File: src/rtl/srt_div_pkg.sv
// Shared types, constants and the IEEE special-case resolver for the FP32 radix-4 SRT divider.
//   state_e       : sequencer states (idle, core load, iterate, result hold)
//   fp32_class_e  : operand classes produced by fp32_classify
//   fp32_special  : maps the two operand classes and the result sign to a bypass result
package srt_div_pkg;

  typedef enum logic [1:0] {StIdle, StLoad, StIter, StDone} state_e;

  typedef enum logic [2:0] {ClsZero, ClsSubnorm, ClsNorm, ClsInf, ClsNan} fp32_class_e;

  localparam logic [31:0] FP32_QNAN    = 32'h7FC00000;
  localparam logic [7:0]  FP32_EXP_MAX = 8'hFF;
  localparam int unsigned SRT4_ITERS   = 13;

  typedef struct packed {
    logic        hit;
    logic [31:0] value;
  } special_t;

  // Branch order is the resolution priority; later branches rely on earlier ones being excluded.
  function automatic special_t fp32_special(input fp32_class_e a, input fp32_class_e b,
                                            input logic s);
    special_t r;
    r.hit   = 1'b1;
    r.value = FP32_QNAN;
    if (a == ClsNan || b == ClsNan) begin
      r.value = FP32_QNAN;
    end else if ((a == ClsZero && b == ClsZero) || (a == ClsInf && b == ClsInf)) begin
      r.value = FP32_QNAN;
    end else if (b == ClsZero || a == ClsInf) begin
      r.value = {s, FP32_EXP_MAX, 23'b0};
    end else if (a == ClsZero || b == ClsInf) begin
      r.value = {s, 31'b0};
    end else begin
      r.hit   = 1'b0;
      r.value = '0;
    end
    return r;
  endfunction

endpackage

File: src/rtl/fp32_classify.sv
// Combinational FP32 operand classifier.
//   op  : FP32 operand
//   cls : zero / subnormal / normal / infinity / NaN
module fp32_classify
  import srt_div_pkg::*;
(
  input  logic [31:0]  op,
  output fp32_class_e  cls
);

  logic [7:0]  exp_f;
  logic [22:0] man_f;

  assign exp_f = op[30:23];
  assign man_f = op[22:0];

  always_comb begin
    cls = ClsNorm;
    if (exp_f == 8'h00) begin
      cls = (man_f == 23'b0) ? ClsZero : ClsSubnorm;
    end else if (exp_f == FP32_EXP_MAX) begin
      cls = (man_f == 23'b0) ? ClsInf : ClsNan;
    end
  end

endmodule

File: src/rtl/srt_div_ctrl.sv
// Sequencer for the FP32 radix-4 SRT divider datapath.
//   in_valid/in_ready, dividend, divisor : operand handshake, accepted only in idle
//   flush                                : synchronous abort, returns to idle
//   core_load, core_en                   : core latch pulse and per-iteration enable
//   core_dividend, core_divisor          : registered operands to the core
//   core_quotient                        : post-processed core result
//   out_valid/out_ready, quotient        : result handshake, quotient held while valid
//   out_special                          : result bypassed the core
//   busy                                 : any state other than idle
// ITERS must be below 2**CNT_W so the counter never wraps inside an operation.
module srt_div_ctrl
  import srt_div_pkg::*;
#(
  parameter int unsigned ITERS = SRT4_ITERS,
  parameter int unsigned CNT_W = 4
) (
  input  logic        clk,
  input  logic        rst,
  input  logic        in_valid,
  output logic        in_ready,
  input  logic [31:0] dividend,
  input  logic [31:0] divisor,
  input  logic        flush,
  output logic        core_load,
  output logic        core_en,
  output logic [31:0] core_dividend,
  output logic [31:0] core_divisor,
  input  logic [31:0] core_quotient,
  output logic        out_valid,
  input  logic        out_ready,
  output logic [31:0] quotient,
  output logic        out_special,
  output logic        busy
);

  localparam logic [CNT_W-1:0] LastCnt = CNT_W'(ITERS - 1);

  state_e             state_q;
  logic [CNT_W-1:0]   cnt_q;
  logic               core_load_q, core_en_q, out_valid_q, out_special_q;
  logic [31:0]        quotient_q, dividend_q, divisor_q;

  fp32_class_e        a_cls, b_cls;
  special_t           spec;
  logic               accept;

  // Incoming operands are classified so the bypass decision lands on the acceptance edge.
  fp32_classify u_cls_a (
    .op  (dividend),
    .cls (a_cls)
  );

  fp32_classify u_cls_b (
    .op  (divisor),
    .cls (b_cls)
  );

  assign spec   = fp32_special(a_cls, b_cls, dividend[31] ^ divisor[31]);
  assign accept = in_valid && in_ready;

  always_ff @(posedge clk or negedge rst) begin
    if (!rst) begin
      state_q       <= StIdle;
      cnt_q         <= '0;
      core_load_q   <= 1'b0;
      core_en_q     <= 1'b0;
      out_valid_q   <= 1'b0;
      out_special_q <= 1'b0;
      quotient_q    <= '0;
      dividend_q    <= '0;
      divisor_q     <= '0;
    end else if (flush && state_q != StIdle) begin
      state_q     <= StIdle;
      cnt_q       <= '0;
      core_load_q <= 1'b0;
      core_en_q   <= 1'b0;
      out_valid_q <= 1'b0;
    end else begin
      unique case (state_q)
        StIdle: begin
          if (accept) begin
            dividend_q <= dividend;
            divisor_q  <= divisor;
            if (spec.hit) begin
              quotient_q    <= spec.value;
              out_special_q <= 1'b1;
              out_valid_q   <= 1'b1;
              state_q       <= StDone;
            end else begin
              out_special_q <= 1'b0;
              core_load_q   <= 1'b1;
              state_q       <= StLoad;
            end
          end
        end
        StLoad: begin
          core_load_q <= 1'b0;
          core_en_q   <= 1'b1;
          cnt_q       <= '0;
          state_q     <= StIter;
        end
        StIter: begin
          // core_en stays high through the cycle where the last iteration runs.
          if (cnt_q == LastCnt) begin
            core_en_q   <= 1'b0;
            quotient_q  <= core_quotient;
            out_valid_q <= 1'b1;
            state_q     <= StDone;
          end else begin
            cnt_q <= cnt_q + 1'b1;
          end
        end
        StDone: begin
          if (out_ready) begin
            out_valid_q <= 1'b0;
            state_q     <= StIdle;
          end
        end
        default: state_q <= StIdle;
      endcase
    end
  end

  // Flush in idle blocks acceptance in the same cycle.
  assign in_ready      = (state_q == StIdle) && !flush;
  assign busy          = (state_q != StIdle);
  assign core_load     = core_load_q;
  assign core_en       = core_en_q;
  assign out_valid     = out_valid_q;
  assign out_special   = out_special_q;
  assign quotient      = quotient_q;
  assign core_dividend = dividend_q;
  assign core_divisor  = divisor_q;

endmodule

File: config.mk
export PLATFORM = ihp-sg13g2
export DESIGN_NAME = srt_div_ctrl
export DESIGN_NICKNAME = d
export VERILOG_FILES = /design/src/rtl/srt_div_pkg.sv /design/src/rtl/fp32_classify.sv /design/src/rtl/srt_div_ctrl.sv
export SDC_FILE = /design/constraint.sdc
export NUM_CORES = 1
export LEC_CHECK = 0
export ABC_AREA = 1
export BUFFER_PORTS_ARGS = -buffer_cell sg13g2_buf_2
export CORE_ASPECT_RATIO = 1.2
export CORE_MARGIN = 20
export CORE_UTILIZATION = 45
export CTS_BUF_LIST = sg13g2_buf_16
export DETAILED_ROUTE_END_ITERATION = 8
export GPL_ROUTABILITY_DRIVEN = 0
export PLACE_DENSITY_LB_ADDON = 0.05
export SETUP_SLACK_MARGIN = 0.15
export SYNTH_ARGS = -nofsm -noshare
export SYNTH_HDL_FRONTEND = slang
export SYNTH_SLANG_ARGS = --single-unit
File: constraint.sdc
create_clock -name clk -period 1.45 [get_ports clk]
set_clock_uncertainty 0.05 [all_clocks]
set_input_delay 0.145 -clock clk [delete_from_list [all_inputs] [get_ports clk]]
set_output_delay 0.145 -clock clk [all_outputs]
set_load 0.005 [all_outputs]
==> flow_summary.toml <==
[outcome]
outcome = "complete, but fails checks"
violations = "max-fanout violations"

[timing]
top_achievable_clock_speed_mhz = 710
finalSetupViolCount = 0
setup_total_negative_slack_ns = 0
slew_headroom_pct = 90.0
finalWorstPathRequiredPeriod_ns = 1.41
final_hold_vio_count = 0
final_report_max_slew_violation_count = 0
pins_over_their_fanout_limit = 1
tightest_slew_ns = 0.251
final.hold.worst_slack_ns = 0.0764
final.period_utilization_pct = 97.1
rsz0062_at_grt = "yes"

[critical_path]
timing.rr.start = "cnt_q[1]"
worstSetupStartpointType = "register"
critical_path.max_fanout = 2
cp.arrival_ns = 1.44
critPathCaptureType = "register"
worst-setup-path-type = "reg2reg"
r2r_setup_slack_ns = 0.04
timing.reg2reg.worst_path_depth = 14
capture_point_of_the_worst_reg_to_reg_path = "cnt_q[3]"
setup.worst_path.start = "cnt_q[1]"
cp.required_ns = 1.48

[route]
drt_iter0_markers = 192
vias = 4207
routed-wl-metal4_um = 510
avgRoutedWirePerCell_um = 26.8
drt_drc_violations_left = 0
detail_route.wirelength.metal2_um = 11500
drtAntennaViolNets = 0
metal3_routed_wirelength_um = 9530
drt_pre_antenna_iters = 4
detail_route.vias_per_cell = 5.23
drt-total-wl_um = 21500
top_signal_layer_used = "Metal4"

[power_and_ir_drop]
power_density_normalized_to_cell_area_nw_per_um2 = 951
power.static_leakage_nw = 528
fin_total_pwr_mw = 12.1
worst_ir_drop_on_vdd_uv = 17700

[cts]
total_number_of_h_tree_levels = 4
clk_transition_reported_paths_ns = 0.03
worst_skew_pair.late_latency_ns = 0.21
numClockSinks = 106
numCtsBuffers = 17
ctsHoldBuffers = 0
clockBufferDepth = 2
cts_root_buf = "buf_16"
cts_tree = "done"

[finish]
final_util_pct = 65.3
synthToLayoutAreaGrowth_pct = 40.3
antenna_cells = 0
final_layout_size_suffix_gt1_share_pct = 43.7
nNetsFinal = 902

[die]
initial_core_util_pct = 46.6
design.portCount = 203
die_y_extent_um = 196
core_area_sq_um = 19500
row_count = 40
design.die.area_sq_um = 33200
nWellTaps = 0
die-width_um = 170

[placement]
dpl_wire_length_um = 17600
place.port_buffers = 202

[synthesis]
yosys.area.top_type = "dfrbpq_1"
synth.lib_cells_used.distinct = 25
synth_common_cells = "122 x nand2_1, 106 x dfrbpq_1, 52 x mux2_1"
synth_top_area_share_pct = 57.1
ys.flop_type = "dfrbpq_1"
number_of_synthesized_register_bits = 106
syn_area_per_cell_sq_um = 18.1
synthesized_nets = 604
synth_seq_area_share_pct = 57.1
syn_inst_count = 503
synthesis.area_sq_um = 9090
yosysMostFrequentCell = "nand2_1"
synth_warnings = 1
largest_cells_by_area_after_synthesis = "dfrbpq_1 57%, mux2_1 10%, nand2_1 9.7%"

[grt]
antenna_found_initial = 0
groute.usage.overall_pct = 8.71
wire_length_of_the_first_global_routing_pass_um = 32100
grt_max_degree = 17
grt-ovfl-total = 0
first_global_vias = 4589

[hold_path]
timing.hold.worst.start = "divisor[24]"
min_to = "core_divisor[24]"
worst_min_delay_path_category = "in2reg"
hold_depth = 3

[run]
timing.max_cap.violations = 0
==> sequential cells by signal (all words and copies together), names as in the netlist <==
register,flops
core_en,1
state_q,2
cnt_q,4
core_dividend,32
out_valid,1
quotient,32
core_divisor,32
core_load,1
out_special,1
==> worst max-delay path, cell delays in order (launching register included) <==
cell	delay (ns)
dfrbpq_2	0.19
inv_4	0.03
nand2_2	0.05
o21ai_1	0.14
buf_1	0.10
buf_1	0.07
buf_1	0.07
buf_1	0.06
buf_1	0.06
buf_1	0.06
buf_2	0.08
buf_8	0.07
buf_8	0.06
a22oi_1	0.08
o21ai_1	0.11
==> how the worst max path moves through the flow <==
stage / endpoint / slack, ns / cells past startpoint
after global placement: quotient[25] / -0.04 / 13
after floorplan: quotient[1] / 0.10 / 14
after detailed placement: quotient[30] / -0.10 / 13
after CTS: quotient[7] / 0.10 / 13
after global routing: cnt_q[3] / -0.06 / 14
final: cnt_q[3] / 0.04 / 14
==> per-layer routing <==
metal   up-vias  global-route usage [%]
Metal1     2293                       -
Metal2     1836                    22.0
Metal3       78                    13.6
Metal4        0                  0.0543
Metal5        -                       0
==> report_power, final <==
part / switching, mW / total, mW / internal [mW]
Combinational: 1.50 / 3.49 / 1.99
Sequential: 0.448 / 6.09 / 5.65
Clock: 0.828 / 2.53 / 1.70
Total: 2.78 / 12.1 / 9.34
==> logic make-up (layout without fill, tap and decap cells) <==
family	after synthesis	count (layout)	synth area share [%]
buffers and inverters	55	357	5.77
muxes	52	52	10.4
AOI/OAI and AO/OA	36	36	3.61
and+or+nand+nor	254	254	23.1
DFF	106	106	57.1
==> through the flow <==
stage	cell area [sq um]	cells	setup slack [ns]
finish	12700	805	0.0421
detailed placement	11200	757	-0.102
floorplan	9090	503	0.105
global route	12700	805	-0.0570
global placement	11200	757	-0.0443
CTS	12500	800	0.100
==> layout make-up <==
cell class	count	area [sq um]
fillers	948	6770
flip-flops and latches	106	5200
multi-input cells	342	3580
repair buffers	300	2960
clock buffers	17	771
inverters	34	200
clock inverters	6	32.7
==> cells in the final DEF (no fill, tap or decap), types with 6 or more instances in the layout <==
master,n
inv_1,36
a21oi_1,6
nor2_1,40
dfrbpq_1,103
buf_2,210
buf_16,22
buf_8,11
mux2_1,52
nand2_1,68
o21ai_1,29
nand2_2,87
nor2_2,7
nor2b_1,29
buf_1,69
==> repair_timing <==
action,CTS,global route
pin swaps,13,13
endpoints found under the setup margin,65,80
gates cloned,0,0
gates resized for setup,49,48
setup buffers,20,5
No activity file was read; power rests on OpenSTA's default activity.
